==> src/rtl/bj_round_ctrl.sv <==
// Blackjack round controller: deals P,D,P,D, runs the player and dealer turns
// against an external card source, and resolves the round into a result code.
module bj_round_ctrl #(
  parameter int DEALER_STAND = 17
) (
  input  logic       clk,
  input  logic       rst,
  input  logic       deal_pressed,
  input  logic       hit_pressed,
  input  logic       stand_pressed,
  output logic       card_req,
  input  logic       card_ack,
  input  logic [3:0] card_rank,
  output logic [5:0] player_score,
  output logic [5:0] dealer_score,
  output logic [2:0] state_out,
  output logic [1:0] result
);

  typedef enum logic [2:0] {
    IDLE    = 3'd0,
    DEAL_P  = 3'd1,
    DEAL_D  = 3'd2,
    PLAYER  = 3'd3,
    DEALER  = 3'd4,
    RESOLVE = 3'd5,
    DONE    = 3'd6
  } state_t;

  localparam logic [5:0] STAND_SCORE = 6'(DEALER_STAND);

  state_t      state_reg, state_next;
  logic [5:0]  player_score_reg, dealer_score_reg;
  logic [3:0]  player_soft_reg, dealer_soft_reg;
  logic [3:0]  player_cnt_reg, dealer_cnt_reg;
  logic        hit_pend_reg;
  logic [1:0]  result_reg, result_next;

  logic        rank_ok, is_ace, accept, to_dealer;
  logic        clear_hand, pend_set;
  logic [5:0]  card_val, base_score, sum_raw, sum_next;
  logic [3:0]  base_soft, soft_raw, soft_next;

  // Card value and the shared ace-adjusting adder for whichever hand is drawing.
  always_comb begin
    rank_ok   = (card_rank != 4'd0) && (card_rank <= 4'd13);
    is_ace    = (card_rank == 4'd1);
    card_val  = is_ace ? 6'd11 : (card_rank >= 4'd11) ? 6'd10 : {2'b00, card_rank};
    to_dealer = (state_reg == DEAL_D) || (state_reg == DEALER);
    base_score = to_dealer ? dealer_score_reg : player_score_reg;
    base_soft  = to_dealer ? dealer_soft_reg  : player_soft_reg;
    sum_raw   = base_score + card_val;
    soft_raw  = base_soft + {3'b000, is_ace};
    sum_next  = sum_raw;
    soft_next = soft_raw;
    if (sum_raw > 6'd21 && soft_raw != 4'd0) begin
      sum_next  = sum_raw - 6'd10;
      soft_next = soft_raw - 4'd1;
    end
  end

  always_comb begin
    card_req = 1'b0;
    case (state_reg)
      DEAL_P, DEAL_D: card_req = 1'b1;
      PLAYER:         card_req = hit_pend_reg;
      DEALER:         card_req = (dealer_score_reg < STAND_SCORE);
      default:        card_req = 1'b0;
    endcase
  end

  assign accept = card_req && card_ack && rank_ok;

  always_comb begin
    state_next  = state_reg;
    result_next = result_reg;
    clear_hand  = 1'b0;
    pend_set    = 1'b0;
    case (state_reg)
      IDLE, DONE: begin
        if (deal_pressed) begin
          clear_hand = 1'b1;
          state_next = DEAL_P;
        end
      end
      DEAL_P: if (accept) state_next = DEAL_D;
      DEAL_D: begin
        if (accept) state_next = (dealer_cnt_reg == 4'd1) ? PLAYER : DEAL_P;
      end
      PLAYER: begin
        // Automatic exits take priority; buttons are ignored while a hit is pending.
        if (player_score_reg > 6'd21)       state_next = RESOLVE;
        else if (player_score_reg == 6'd21) state_next = DEALER;
        else if (!hit_pend_reg) begin
          if (stand_pressed)    state_next = DEALER;
          else if (hit_pressed) pend_set   = 1'b1;
        end
      end
      DEALER: if (dealer_score_reg >= STAND_SCORE) state_next = RESOLVE;
      RESOLVE: begin
        if (player_score_reg > 6'd21)                     result_next = 2'b10;
        else if (dealer_score_reg > 6'd21)                result_next = 2'b01;
        else if (player_score_reg > dealer_score_reg)     result_next = 2'b01;
        else if (player_score_reg < dealer_score_reg)     result_next = 2'b10;
        else                                              result_next = 2'b11;
        state_next = DONE;
      end
      default: state_next = IDLE;
    endcase
  end

  always_ff @(posedge clk) begin
    if (rst) begin
      state_reg        <= IDLE;
      player_score_reg <= 6'd0;
      dealer_score_reg <= 6'd0;
      player_soft_reg  <= 4'd0;
      dealer_soft_reg  <= 4'd0;
      player_cnt_reg   <= 4'd0;
      dealer_cnt_reg   <= 4'd0;
      hit_pend_reg     <= 1'b0;
      result_reg       <= 2'b00;
    end else begin
      state_reg  <= state_next;
      result_reg <= result_next;
      if (clear_hand) begin
        player_score_reg <= 6'd0;
        dealer_score_reg <= 6'd0;
        player_soft_reg  <= 4'd0;
        dealer_soft_reg  <= 4'd0;
        player_cnt_reg   <= 4'd0;
        dealer_cnt_reg   <= 4'd0;
        hit_pend_reg     <= 1'b0;
        result_reg       <= 2'b00;
      end else if (accept) begin
        hit_pend_reg <= 1'b0;
        if (to_dealer) begin
          dealer_score_reg <= sum_next;
          dealer_soft_reg  <= soft_next;
          dealer_cnt_reg   <= dealer_cnt_reg + 4'd1;
        end else begin
          player_score_reg <= sum_next;
          player_soft_reg  <= soft_next;
          player_cnt_reg   <= player_cnt_reg + 4'd1;
        end
      end else if (pend_set) begin
        hit_pend_reg <= 1'b1;
      end
    end
  end

  assign player_score = player_score_reg;
  assign dealer_score = dealer_score_reg;
  assign state_out    = state_reg;
  assign result       = result_reg;

endmodule
==> config.mk <==
export PLATFORM = asap7
export DESIGN_NAME = bj_round_ctrl
export DESIGN_NICKNAME = d
export VERILOG_FILES = /design/src/rtl/bj_round_ctrl.sv
export SDC_FILE = /design/constraint.sdc
export NUM_CORES = 1
export LEC_CHECK = 0
export ABC_CLOCK_PERIOD_IN_PS = 1520
export BUFFER_PORTS_ARGS = -buffer_cell BUFx2_ASAP7_75t_R
export CAP_MARGIN = 0
export CORE_ASPECT_RATIO = 1.4
export CORE_MARGIN = 1
export CORE_UTILIZATION = 45
export CORNER = TC
export DETAILED_ROUTE_END_ITERATION = 10
export PLACE_DENSITY_LB_ADDON = 0.12
export SYNTH_ARGS = -nofsm -noshare
export SYNTH_HDL_FRONTEND = slang
export SYNTH_SLANG_ARGS = --single-unit
==> constraint.sdc <==
# times in ps, capacitances in fF
create_clock -name clk -period 1520 [get_ports clk]
set_input_delay 152 -clock clk [delete_from_list [all_inputs] [get_ports clk]]
set_output_delay 152 -clock clk [all_outputs]
set_load 2 [all_outputs]
# After elaboration in Yosys (flattened, before gate mapping)

Cells that the tools add are included.

Output and inout port bits: 18
Bits in registers: 30
Logic and storage cells: 82
Input bits: 10

Reduce and logical (&&, ||, !) cells: 15
Order comparisons: 9
Bitwise logic cells: 1
Equality and inequality tests: 15
$add $sub $neg: 5
Muxes and demuxes: 29

Operator list:

| operator            | count |
|---|---|
| $mux 3              | 8 |
| $gt 6x5->1 const B  | 3 |
| $pmux 3 s6          | 1 |
| $mux 4              | 4 |
| $mux 6              | 2 |
| $eq 3x3->1 const B  | 3 |
| $mux 1              | 9 |
| $eq 4x1->1 const B  | 2 |
| $mux 2              | 4 |
| $ne 4x4->1 const B  | 2 |
| $reduce_bool 4->1   | 2 |
| $add 6x4->6         | 1 |
| $eq 3x2->1 const B  | 2 |
| $eq 6x5->1 const B  | 1 |
| $ge 6x5->1 const B  | 1 |
| $gt 6x6->1          | 1 |
| $lt 6x5->1 const B  | 1 |
| $lt 6x6->1          | 1 |
| $ne 2x2->1 const B  | 3 |
| $reduce_and 6->1    | 1 |
| $reduce_or 2->1     | 3 |
| $sub 6x4->6 const B | 1 |
| $add 4x1->4         | 1 |
| $add 4x1->4 const B | 1 |
| 12 further kinds    | 16 |

# Longest topological paths before layout

Gate-level depths: netlist of run 1.

Depth in word-level cells: 7
Gate-level depth with buffers: 16
Gate-level depth less buffers: 14

# Worst setup path before layout of run 1

OpenSTA, ideal clock, no wires.

Path kind: input to register
Start point: input card_rank[2]
End point: register dealer_soft_reg[0]
Arrival time: 620.8 ps
Stages on the path: 15
Data required time: 1499.8 ps
Slack: 879.0 ps
Buffers on the path: 2
Cells stage by stage: BUFx2 -> NOR2x1 -> OA221x2 -> NAND2x1 -> INVx1 -> FAx1 -> INVx1 -> AO32x1 -> BUFx6f -> AOI221x1 -> XNOR2x2 -> AOI211x1 -> OA21x2 -> XNOR2x1 -> OA211x2

Word-level cells in the longest chain between the ends: 7

RTL lines:

| what                 | RTL line | source |
|---|---|---|
| start, declared      | 13       | `input logic [3:0] card_rank,` |
| $ge 4x4->1           | 48       | `card_val = is_ace ? 6'd11 : (card_rank >= 4'd11) ? 6'd10 : {2'b00, card_rank};` |
| $mux 4 (2 in a row)  | 48       |  |
| $add 6x4->6          | 52       | `sum_raw = base_score + card_val;` |
| $gt 6x5->1           | 56       | `if (sum_raw > 6'd21 && soft_raw != 4'd0) begin` |
| $logic_and 1x1->1    | 56       |  |
| $mux 4               | 56       |  |
| end signal, assigned | 139      | `dealer_soft_reg <= soft_next;` |
| end, declared        | 34       | `logic [3:0] player_soft_reg, dealer_soft_reg;` |

Parallel ways exist; a longest one is shown, timed or not.
A chain may end at the register's enable or synchronous reset.

# Worst setup path after layout of run 1

Start point: register state_reg[1] (netlist: state_out[1])
End point: register dealer_score_reg[1] (netlist: dealer_score[1])

Word-level cells in the longest chain between the ends: 7

RTL lines:

| what                                                   | RTL line | source |
|---|---|---|
| start, declared                                        | 32       | `state_t state_reg, state_next;` |
| start signal, assigned                                 | 124      | `state_reg <= state_next;` |
| $eq 3x2->1 / $eq 3x3->1 (equally long branches)        | 49, 64   |  |
| $logic_or 1x1->1                                       | 49       | `to_dealer = (state_reg == DEAL_D) \|\| (state_reg == DEALER);` |
| $mux 6 / $mux 4 (equally long branches)                | 50, 51   |  |
| $add 6x4->6 / $add 4x1->4 (equally long branches)      | 52, 53   |  |
| $gt 6x5->1 / $reduce_bool 4->1 (equally long branches) | 56       |  |
| $logic_and 1x1->1                                      | 56       |  |
| $mux 6                                                 | 56       |  |
| end signal, assigned                                   | 138      | `dealer_score_reg <= sum_next;` |
| end, declared                                          | 33       | `logic [5:0] player_score_reg, dealer_score_reg;` |

Parallel ways exist; a longest one is shown, timed or not.

==> results of run 1 <==
==> metal layers <==
metal | global-route usage | share of wire | vias to the layer above
M1 | - | - | 1196
M2 | 0.167 | 0.35 | 1732
M3 | 0.208 | 0.58 | 123
M4 | 0.0165 | 0.048 | 16
M5 | 0.0187 | 0.018 | 0
M6 | 0 | 0 | 0
M7 | 0 | 0 | -
==> worst paths after layout <==
path,slack (ps),cells after the start,to,start
setup / recovery,817,12,dealer_score[1]$_SDFFE_PP0P_,state_out[1]$_SDFFE_PP0P_
hold / removal,63,1,hit_pend_reg$_SDFFE_PP0P_,hit_pend_reg$_SDFFE_PP0P_
setup reg to reg,817,12,dealer_score[1]$_SDFFE_PP0P_,state_out[1]$_SDFFE_PP0P_
hold reg to reg,63,1,hit_pend_reg$_SDFFE_PP0P_,hit_pend_reg$_SDFFE_PP0P_
==> stage by stage <==
| step | hold slack [ps] | setup WS, ps | instance area (sq um) | util |
|---|---|---|---|---|
| after floorplan | 60.3 | 879 | 40.4 | - |
| after global placement | 62.8 | 833 | 42.7 | 0.486 |
| after detailed placement | 62.8 | 821 | 42.7 | 0.486 |
| after CTS | 63.6 | 824 | 44.0 | 0.501 |
| after global routing | 64.3 | 789 | 44.0 | 0.501 |
| final | 62.8 | 817 | 44.0 | 0.501 |
==> worst reg2reg max path: cells and delay by family (launching register included) <==
kind	cells	stage delay (ps)
AOI/OAI and AO/OA	6	257
xor gates and xnor gates	3	146
and+or+nand+nor	1	104
DFF	1	91
adders and majority gates	1	59
buffers and inverters	1	32
==> cell families after synthesis <==
group | count (synthesis) | synth area share
DFF | 30 | 0.217
and+or+nand+nor | 107 | 0.247
buffers and inverters | 54 | 0.0823
AOI/OAI and AO/OA | 113 | 0.344
xor gates and xnor gates | 25 | 0.101
adders and majority gates | 2 | 0.00830
==> area by class of cell <==
cell class / count / area, sq um / share of cell area
multi-input combinational: 247 / 28.3 / 0.643
sequential: 30 / 8.75 / 0.199
inverter: 30 / 1.33 / 0.0301
timing repair buffer: 27 / 1.97 / 0.0447
clock buffer: 8 / 1.27 / 0.0288
tap: 82 / 2.39 / 0.0543
==> report_power, final <==
part / total [mW] / switching (mW) / internal (mW)
registers: 0.0343 / 0.00674 / 0.0275
logic: 0.0931 / 0.0517 / 0.0414
clock network: 0.0258 / 0.00936 / 0.0164
total: 0.153 / 0.0678 / 0.0853
==> placed cells by master, fill, tap and decap left out, drive strengths merged, types with 2 or more instances in the layout <==
| master | n |
|---|---|
| BUF | 35 |
| INV | 30 |
| OA211 | 21 |
| OR2 | 5 |
| OA21 | 17 |
| AO221 | 5 |
| DFFHQN | 30 |
| AOI21 | 11 |
| AND2 | 14 |
| OA221 | 2 |
| AOI22 | 2 |
| OA31 | 3 |
| NAND3 | 2 |
| AOI221 | 2 |
| OR5 | 4 |
| OR4 | 4 |
| OAI21 | 9 |
| NOR3 | 2 |
| AO21 | 30 |
| XNOR2 | 21 |
| AO211 | 5 |
| OR3 | 10 |
| AOI211 | 4 |
| XOR2 | 4 |
| AND3 | 26 |
| NAND2 | 23 |
| NOR2 | 8 |
| AND4 | 8 |
==> metrics.txt, run 1 <==
arrival time at the worst endpoint 746 ps; Cells after Synth 331; CTS H-tree lvls 2; clk sink count 30; Synthesis Warnings 1; top cell type's share of synthesized area 0.217; diode count 0; status finished clean; I/O Buffers 27; Yosys cell types 38; Vias 3067; hpwl dp 726 um; Starting Density 0.460; Post-synth top cells AO21x1, DFFHQNx1, INVx1; routed len/inst 2.21 um; worst hold path type register to register; boundary pin count 28; DRT M2 WL 326 um; Initial DRC Count 67; Critical Path Fanout Max 20; final max-slew violation count 0; Syn Nets 342; Pwr per Cell Area 3480 nW/um^2; Detail Route Antenna Nets 0; routed length on M4 45 um; max_slew headroom 0.379; sequential share of the synthesized area 0.217; vias per cell 7.23; Largest delay share family, worst path compound AO/OA/AOI/OAI gates; worst skew pair latency 56 ps; unrepaired setup endpoints after global routing no; CP cell instances XOR2x1 -> NAND2x1 -> AOI22x1 -> FAx1 -> INVx1 -> AO32x1 -> AOI221x1 -> XNOR2x2 -> AOI211x1 -> OA21x2 -> XNOR2x1 -> OA211x2; Synth Cell Area 40.4 sq um; largest net degree at the start of global routing 28; die area 132 sq um; Power Total 0.153 mW; Total GRT Usage 0.0863; WL M3 546 um; fin cells 424; skew final 3.76 ps; gpl congestion 0.557; slowest cell on the critical path NAND2x1; fillcell total 513; Syn-to-layout area delta 8.99%; Static Leakage 40.7 nW; f_max 1420 MHz; final hold viol count 0; final WL 935 um; Synth area leaders DFFHQNx1, AO21x1, XNOR2x2, OA211x2, AND3x1; vias in the first global route 2800; Die Width 10.0 um; DR pass1 iterations 3; CTS Hold Buffers Added 0; worst-margin pin slew 199 ps; fraction of layout cells with a size suffix above 1 0.363; Synth area leader DFFHQNx1; Peak VDD IR 1.00 mV; Net count, final 352; Buffers & Inverters on Critical Path 1; data required time at the worst endpoint 1563 ps; CTS root buffer BUFx4; CTS resizes 0; clock-pin slew of the registers on the worst-case setup and hold paths 22 ps; Main synth FF type DFFHQNx1; final setup TNS 0 ps; row count 41; critical path endpoint category register; first-pass GRT wire length 1.43 mm; area of the core 87.9 sq um; Worst Setup Start Kind register; drc violations 0; TritonCTS clock tree built; Placed Cells 416; Num CTS Buffers 5; period utilization 0.462; Setup Fix Bufs, Post-CTS 0; max-cap violations 0; final count of negative-setup-slack endpoints 0; CTS max path bufs 2; Tmin final 703 ps; Avg Inst Size Synth 0.122 sq um; Async SR Flop Fraction 0; die height 13.2 um; CP Class register to register; Worst path max stage delay 102 ps; remaining global-route overflow 0; Seq cells post-synth 30
Power figures use the tool's default switching activity.
==> run 2, diff against run 1 <==
--- a/config.mk
+++ b/config.mk
@@ -5,7 +5,7 @@
 export SDC_FILE = /design/constraint.sdc
 export NUM_CORES = 1
 export LEC_CHECK = 0
-export ABC_CLOCK_PERIOD_IN_PS = 1520
+export ABC_CLOCK_PERIOD_IN_PS = 670
 export BUFFER_PORTS_ARGS = -buffer_cell BUFx2_ASAP7_75t_R
 export CAP_MARGIN = 0
 export CORE_ASPECT_RATIO = 1.4
==> constraint.sdc (replaced) <==
# times in ps, capacitances in fF
create_clock -name clk -period 670 [get_ports clk]
set_input_delay 67 -clock clk [delete_from_list [all_inputs] [get_ports clk]]
set_output_delay 67 -clock clk [all_outputs]
set_load 2 [all_outputs]
==> run 2 against run 1 <==
  * Clock-buffer cell count is the same
  * Final cell count up 0.71%
  * Wire length is 1.1% lower
  * Die area stayed put
  * Critical path depth grew 1
  * Clock power is 120% higher
  * Highest routed layer unchanged
  * Via count is 0.26% higher
  * Non-clock buffer count increased by 3
  * Sequential power rose by 110%
  * Worst setup slack worse by 760 ps
  * Combinational power increased by 140%
==> metrics.txt, run 2 (synthesized netlist as in run 1, its figures left out) <==
largest net degree at the start of global routing 28 (unchanged); clk sink count 30 (unchanged); Vias 3075 (was 3067); worst skew pair latency 55 ps (was 56 ps); die height 13.2 um (unchanged); Peak VDD IR 2.41 mV (was 1.00 mV); Critical Path Fanout Max 10 (was 20); arrival time at the worst endpoint 655 ps (was 746 ps); Initial DRC Count 35 (was 67); area of the core 87.9 sq um (unchanged); vias in the first global route 2847 (was 2800); period utilization 0.914 (was 0.462); final count of negative-setup-slack endpoints 0 (unchanged); CTS resizes 0 (unchanged); diode count 0 (unchanged); Num CTS Buffers 5 (unchanged); final WL 925 um (was 935 um); row count 41 (unchanged); Final WS setup 57.8 ps (was 817 ps); Total GRT Usage 0.0861 (was 0.0863); CP Class register to register (unchanged); max-cap violations 0 (unchanged); routed len/inst 2.17 um (was 2.21 um); Seq pwr share 0.207 (was 0.224); Die Width 10.0 um (unchanged); Internal 0.195 mW (was 0.0853 mW); Tmin final 612 ps (was 703 ps); Finished Core Util 0.504 (was 0.501); worst hold path type input pin to register (was register to register); commonest cells after routing, fill and taps aside AO21x1, DFFHQNx1, INVx1 (unchanged); I/O Buffers 27 (unchanged); unrepaired setup endpoints after global routing no (unchanged); Power Total 0.349 mW (was 0.153 mW); gpl congestion 0.568 (was 0.557); Net count, final 355 (was 352); Net Sw Frac 0.440 (was 0.443); final max-slew violation count 0 (unchanged); final hold viol count 0 (unchanged); vias per cell 7.20 (was 7.23); TritonCTS clock tree built (unchanged); boundary pin count 28 (unchanged); fin cells 427 (was 424); status finished clean (unchanged); max_slew headroom 0.376 (was 0.379); DR pass1 iterations 3 (unchanged); first-pass GRT wire length 1.43 mm (about the same); Clk pwr share 0.165 (was 0.168); Placed Cells 419 (was 416); combinational power share 0.628 (was 0.608); skew final 2.87 ps (was 3.76 ps); Place WS 60.3 ps (was 821 ps); R2R setup slack 58 ps (was 817 ps); CTS root buffer BUFx4 (unchanged); hpwl dp 728 um (was 726 um); die area 132 sq um (unchanged); critical path endpoint category register (unchanged); CTS Hold Buffers Added 0 (unchanged); final setup TNS 0 ps (unchanged); Syn-to-layout area delta 9.64% (was 8.99%); CTS max path bufs 2 (unchanged); Post-DP Area 43.0 sq um (was 42.7 sq um); f_max 1630 MHz (was 1420 MHz); Switch Pwr 0.154 mW (was 0.0678 mW); drc violations 0 (unchanged); Starting Density 0.460 (unchanged); remaining global-route overflow 0 (unchanged); Final Cell Area 44.3 sq um (was 44.0 sq um); Worst Setup Start Kind register (unchanged); CTS H-tree lvls 2 (unchanged); data required time at the worst endpoint 713 ps (was 1563 ps); hold_ws 30.8 ps (was 62.8 ps); Setup Fix Bufs, Post-CTS 0 (unchanged); Static Leakage 41.2 nW (was 40.7 nW); clock-pin slew of the registers on the worst-case setup and hold paths 21 ps (was 22 ps); Pwr per Cell Area 7880 nW/um^2 (was 3480 nW/um^2); fraction of layout cells with a size suffix above 1 0.368 (was 0.363); Detail Route Antenna Nets 0 (unchanged); worst-margin pin slew 200 ps (was 199 ps)
-- run 2: cell count changes in the layout (fill, tap and decap cells not counted) --
cell / change
BUFx3: +3
-- run 2: layout make-up --
cell class                      count  area (sq um)
Sequential cell                    30          8.75
Clock buffer                        8          1.27
Fill cell                         494          43.6
Inverter                           30          1.33
Timing Repair Buffer               30          2.23
Multi-Input combinational cell    247          28.3
Tap cell                           82          2.39
-- run 2: final timing paths --
path                             startpoint                      endpoint  depth (start not counted)
setup / recovery  state_out[1]$_SDFFE_PP0P_  dealer_score[1]$_SDFFE_PP0P_                         13
setup reg to reg  state_out[1]$_SDFFE_PP0P_  dealer_score[1]$_SDFFE_PP0P_                         13
hold reg to reg   hit_pend_reg$_SDFFE_PP0P_     hit_pend_reg$_SDFFE_PP0P_                          1
hold / removal                          rst     state_out[2]$_SDFFE_PP0P_                          2
-- run 2: power by group through the flow --
| stage | combinational [mW] | clock, mW | sequential [mW] |
|---|---|---|---|
| floorplan | 0.203 | 0 | 0.0698 |
| global placement | 0.219 | 0 | 0.0744 |
| detailed placement | 0.218 | 0 | 0.0746 |
| CTS | 0.219 | 0.0582 | 0.0722 |
| global route | 0.229 | 0.0599 | 0.0726 |
| finish | 0.219 | 0.0576 | 0.0722 |
-- run 2: per-layer routing --
| metal | wire length, um | track usage |
|---|---|---|
| M2 | 321 | 0.164 |
| M7 | 0 | 0 |
| M5 | 26 | 0.0228 |
| M4 | 47 | 0.0156 |
| M6 | 0 | 0 |
| M3 | 529 | 0.207 |
-- run 2: worst max-delay path, stage by stage (launching register included) --
cell and delay (ps):
DFFHQNx1 88, XNOR2x1 48, OA221x2 41, NAND2x1 17
INVx1 16, FAx1 50, INVx1 31, AO32x1 56
AOI221x1 51, XNOR2x2 55, AOI211x1 34, OA21x2 45
XNOR2x1 27, OA211x2 35
==> run 3, diff against run 2 <==
--- a/config.mk
+++ b/config.mk
@@ -5,10 +5,10 @@
 export SDC_FILE = /design/constraint.sdc
 export NUM_CORES = 1
 export LEC_CHECK = 0
-export ABC_CLOCK_PERIOD_IN_PS = 670
-export BUFFER_PORTS_ARGS = -buffer_cell BUFx2_ASAP7_75t_R
+export ABC_CLOCK_PERIOD_IN_PS = 560
+export BUFFER_PORTS_ARGS = -buffer_cell BUFx4_ASAP7_75t_R
 export CAP_MARGIN = 0
-export CORE_ASPECT_RATIO = 1.4
+export CORE_ASPECT_RATIO = 0.7
 export CORE_MARGIN = 1
 export CORE_UTILIZATION = 45
 export CORNER = TC
==> constraint.sdc (replaced) <==
# times in ps, capacitances in fF
create_clock -name clk -period 560 [get_ports clk]
set_input_delay 56 -clock clk [delete_from_list [all_inputs] [get_ports clk]]
set_output_delay 56 -clock clk [all_outputs]
set_load 2 [all_outputs]
==> run 3 against run 2 <==
  * Cell area grew 1.7%
  * Critical path type unchanged
  * Sequential cell count unchanged
  * Combinational power grew 29%
  * Largest cell class unchanged
  * Worst setup slack worse by 31 ps
  * Maximum frequency rose by 15%
  * Global-route usage rose by 0.19 points
  * Wire length increased by 1.8%
  * Utilization rose by 0.59 points
  * Clock power is 6.9% lower
==> metrics.txt, run 3 (synthesized netlist as in run 1, its figures left out) <==
largest net degree at the start of global routing 28 (unchanged); area of the multi-input gates 28.3 sq um (about the same); worst skew pair latency 55 ps (about the same); data required time at the worst endpoint 603 ps (was 713 ps); final hold viol count 0 (unchanged); vias in the first global route 2713 (was 2847); vias per cell 7.97 (was 7.20); CP cell instances XOR2x1 -> AO21x1 -> NAND2x1 -> INVx1 -> FAx1 -> OR3x1 -> AO21x1 -> NAND2x1 -> AOI221x1 -> BUFx3 -> OR3x1 -> AO31x2 -> OA21x2 -> OAI21x1 -> AO211x2 (was XNOR2x1 -> OA221x2 -> NAND2x1 -> INVx1 -> FAx1 -> INVx1 -> AO32x1 -> AOI221x1 -> XNOR2x2 -> AOI211x1 -> OA21x2 -> XNOR2x1 -> OA211x2); Pwr per Cell Area 9360 nW/um^2 (was 7880 nW/um^2); area of the core 88.4 sq um (was 87.9 sq um); CTS H-tree lvls 2 (unchanged); status finished clean (unchanged); Num CTS Buffers 5 (unchanged); Initial DRC Count 32 (was 35); Tmin final 533 ps (was 612 ps); I/O Buffers 27 (unchanged); critical path endpoint category register (unchanged); Vias 3290 (was 3075); Die Width 13.3 um (was 10.0 um); remaining global-route overflow 0 (unchanged); TritonCTS clock tree built (unchanged); Total GRT Usage 0.0879 (was 0.0861); hpwl dp 708 um (was 728 um); gpl congestion 0.595 (was 0.568); period utilization 0.952 (was 0.914); WL M3 376 um (was 529 um); Critical Path Fanout Max 7 (was 10); worst-margin pin slew 186 ps (was 200 ps); skew final 3.29 ps (was 2.87 ps); clock-pin slew of the registers on the worst-case setup and hold paths 21 ps (about the same); Detail Route Antenna Nets 0 (unchanged); final setup TNS 0 ps (unchanged); Net count, final 366 (was 355); DRT M2 WL 453 um (was 321 um); clk sink count 30 (unchanged); Starting Density 0.457 (was 0.460); slowest cell on the critical path DFFHQNx1 (unchanged); commonest cells after routing, fill and taps aside BUFx4, AO21x1, DFFHQNx1 (was AO21x1, DFFHQNx1, INVx1); max-cap violations 0 (unchanged); Syn-to-layout area delta 11.6% (was 9.64%); Static Leakage 44.8 nW (was 41.2 nW); diode count 0 (unchanged); fraction of layout cells with a size suffix above 1 0.389 (was 0.368); fillcell total 459 (was 494); arrival time at the worst endpoint 576 ps (was 655 ps); CTS root buffer BUFx4 (unchanged); unrepaired setup endpoints after global routing no (unchanged); Final WS setup 26.7 ps (was 57.8 ps); max_slew headroom 0.419 (was 0.376); routed length on M4 90 um (was 47 um); hold_ws 20.7 ps (was 30.8 ps); f_max 1880 MHz (was 1630 MHz); die area 132 sq um (about the same); Place WS 4.16 ps (was 60.3 ps); drc violations 0 (unchanged); routed len/inst 2.28 um (was 2.17 um); DR pass1 iterations 4 (was 3); final count of negative-setup-slack endpoints 0 (unchanged); boundary pin count 28 (unchanged); commonest non-fill, non-tap cell in the layout BUFx4; Worst path max stage delay 69 ps (was 88 ps); Peak VDD IR 3.68 mV (was 2.41 mV); row count 29 (was 41); first-pass GRT wire length 1.45 mm (was 1.43 mm); final WL 942 um (was 925 um); Worst Setup Start Kind register (unchanged); FF+latch area 8.75 sq um (unchanged); worst hold path type input pin to register (unchanged); CTS max path bufs 2 (unchanged); final max-slew violation count 0 (unchanged); CP Class register to register (unchanged); die height 9.93 um (was 13.2 um); CTS Hold Buffers Added 0 (unchanged)
[run 3: layout make-up]
type,instances,share of cell area
Multi-Input combinational cell,247,0.629
Timing Repair Buffer,41,0.0896
Clock buffer,7,0.0204
Sequential cell,30,0.194
Tap cell,58,0.0375
Inverter,30,0.0294
[run 3: repair_timing]
item / CTS / global route
setup buffers: 0 / 2
resized for setup: 0 / 1
setup endpoints to repair: 0 / 6
[run 3: per-layer routing]
metal	vias up	GRT usage	part of all wire
M2	1829	0.253	0.48
M7	-	0	0
M4	21	0.0243	0.096
M1	1223	-	-
M3	217	0.133	0.40
M5	0	0.0223	0.022
M6	0	0	0
[run 3: path summary, 6_finish.rpt]
kind                                                        end  slack, ps                       from  depth (start not counted)
worst max register to register  player_soft_reg[1]$_SDFFE_PP0P_         27  state_out[2]$_SDFFE_PP0P_                         15
worst max-delay path            player_soft_reg[1]$_SDFFE_PP0P_         27  state_out[2]$_SDFFE_PP0P_                         15
worst min register to register        hit_pend_reg$_SDFFE_PP0P_         65  hit_pend_reg$_SDFFE_PP0P_                          1
worst min-delay path                  state_out[2]$_SDFFE_PP0P_         21                        rst                          2
[run 3: power by group]
part / switching (mW) / internal (mW)
logic: 0.154 / 0.128
registers: 0.0111 / 0.0748
clock network: 0.0226 / 0.0310
total: 0.188 / 0.234
[run 3: stage by stage]
stage	util	total power, mW	instance area (sq um)	std cells
after floorplan	-	0.328	40.4	331
after global placement	0.497	0.363	43.9	404
after detailed placement	0.497	0.364	43.9	404
after CTS	0.508	0.417	44.9	411
after global routing	0.510	0.437	45.1	413
final	0.510	0.422	45.1	413
[run 3: critical path: cells and delay by family, from the launching register on]
kind | cells | cell delay [ps]
flip-flops | 1 | 69
AND/OR/NAND/NOR | 4 | 108
AO/OA/AOI/OAI | 7 | 205
XOR/XNOR | 1 | 45
adder cells (fa/ha/maj) | 1 | 40
buffers and inverters | 2 | 50
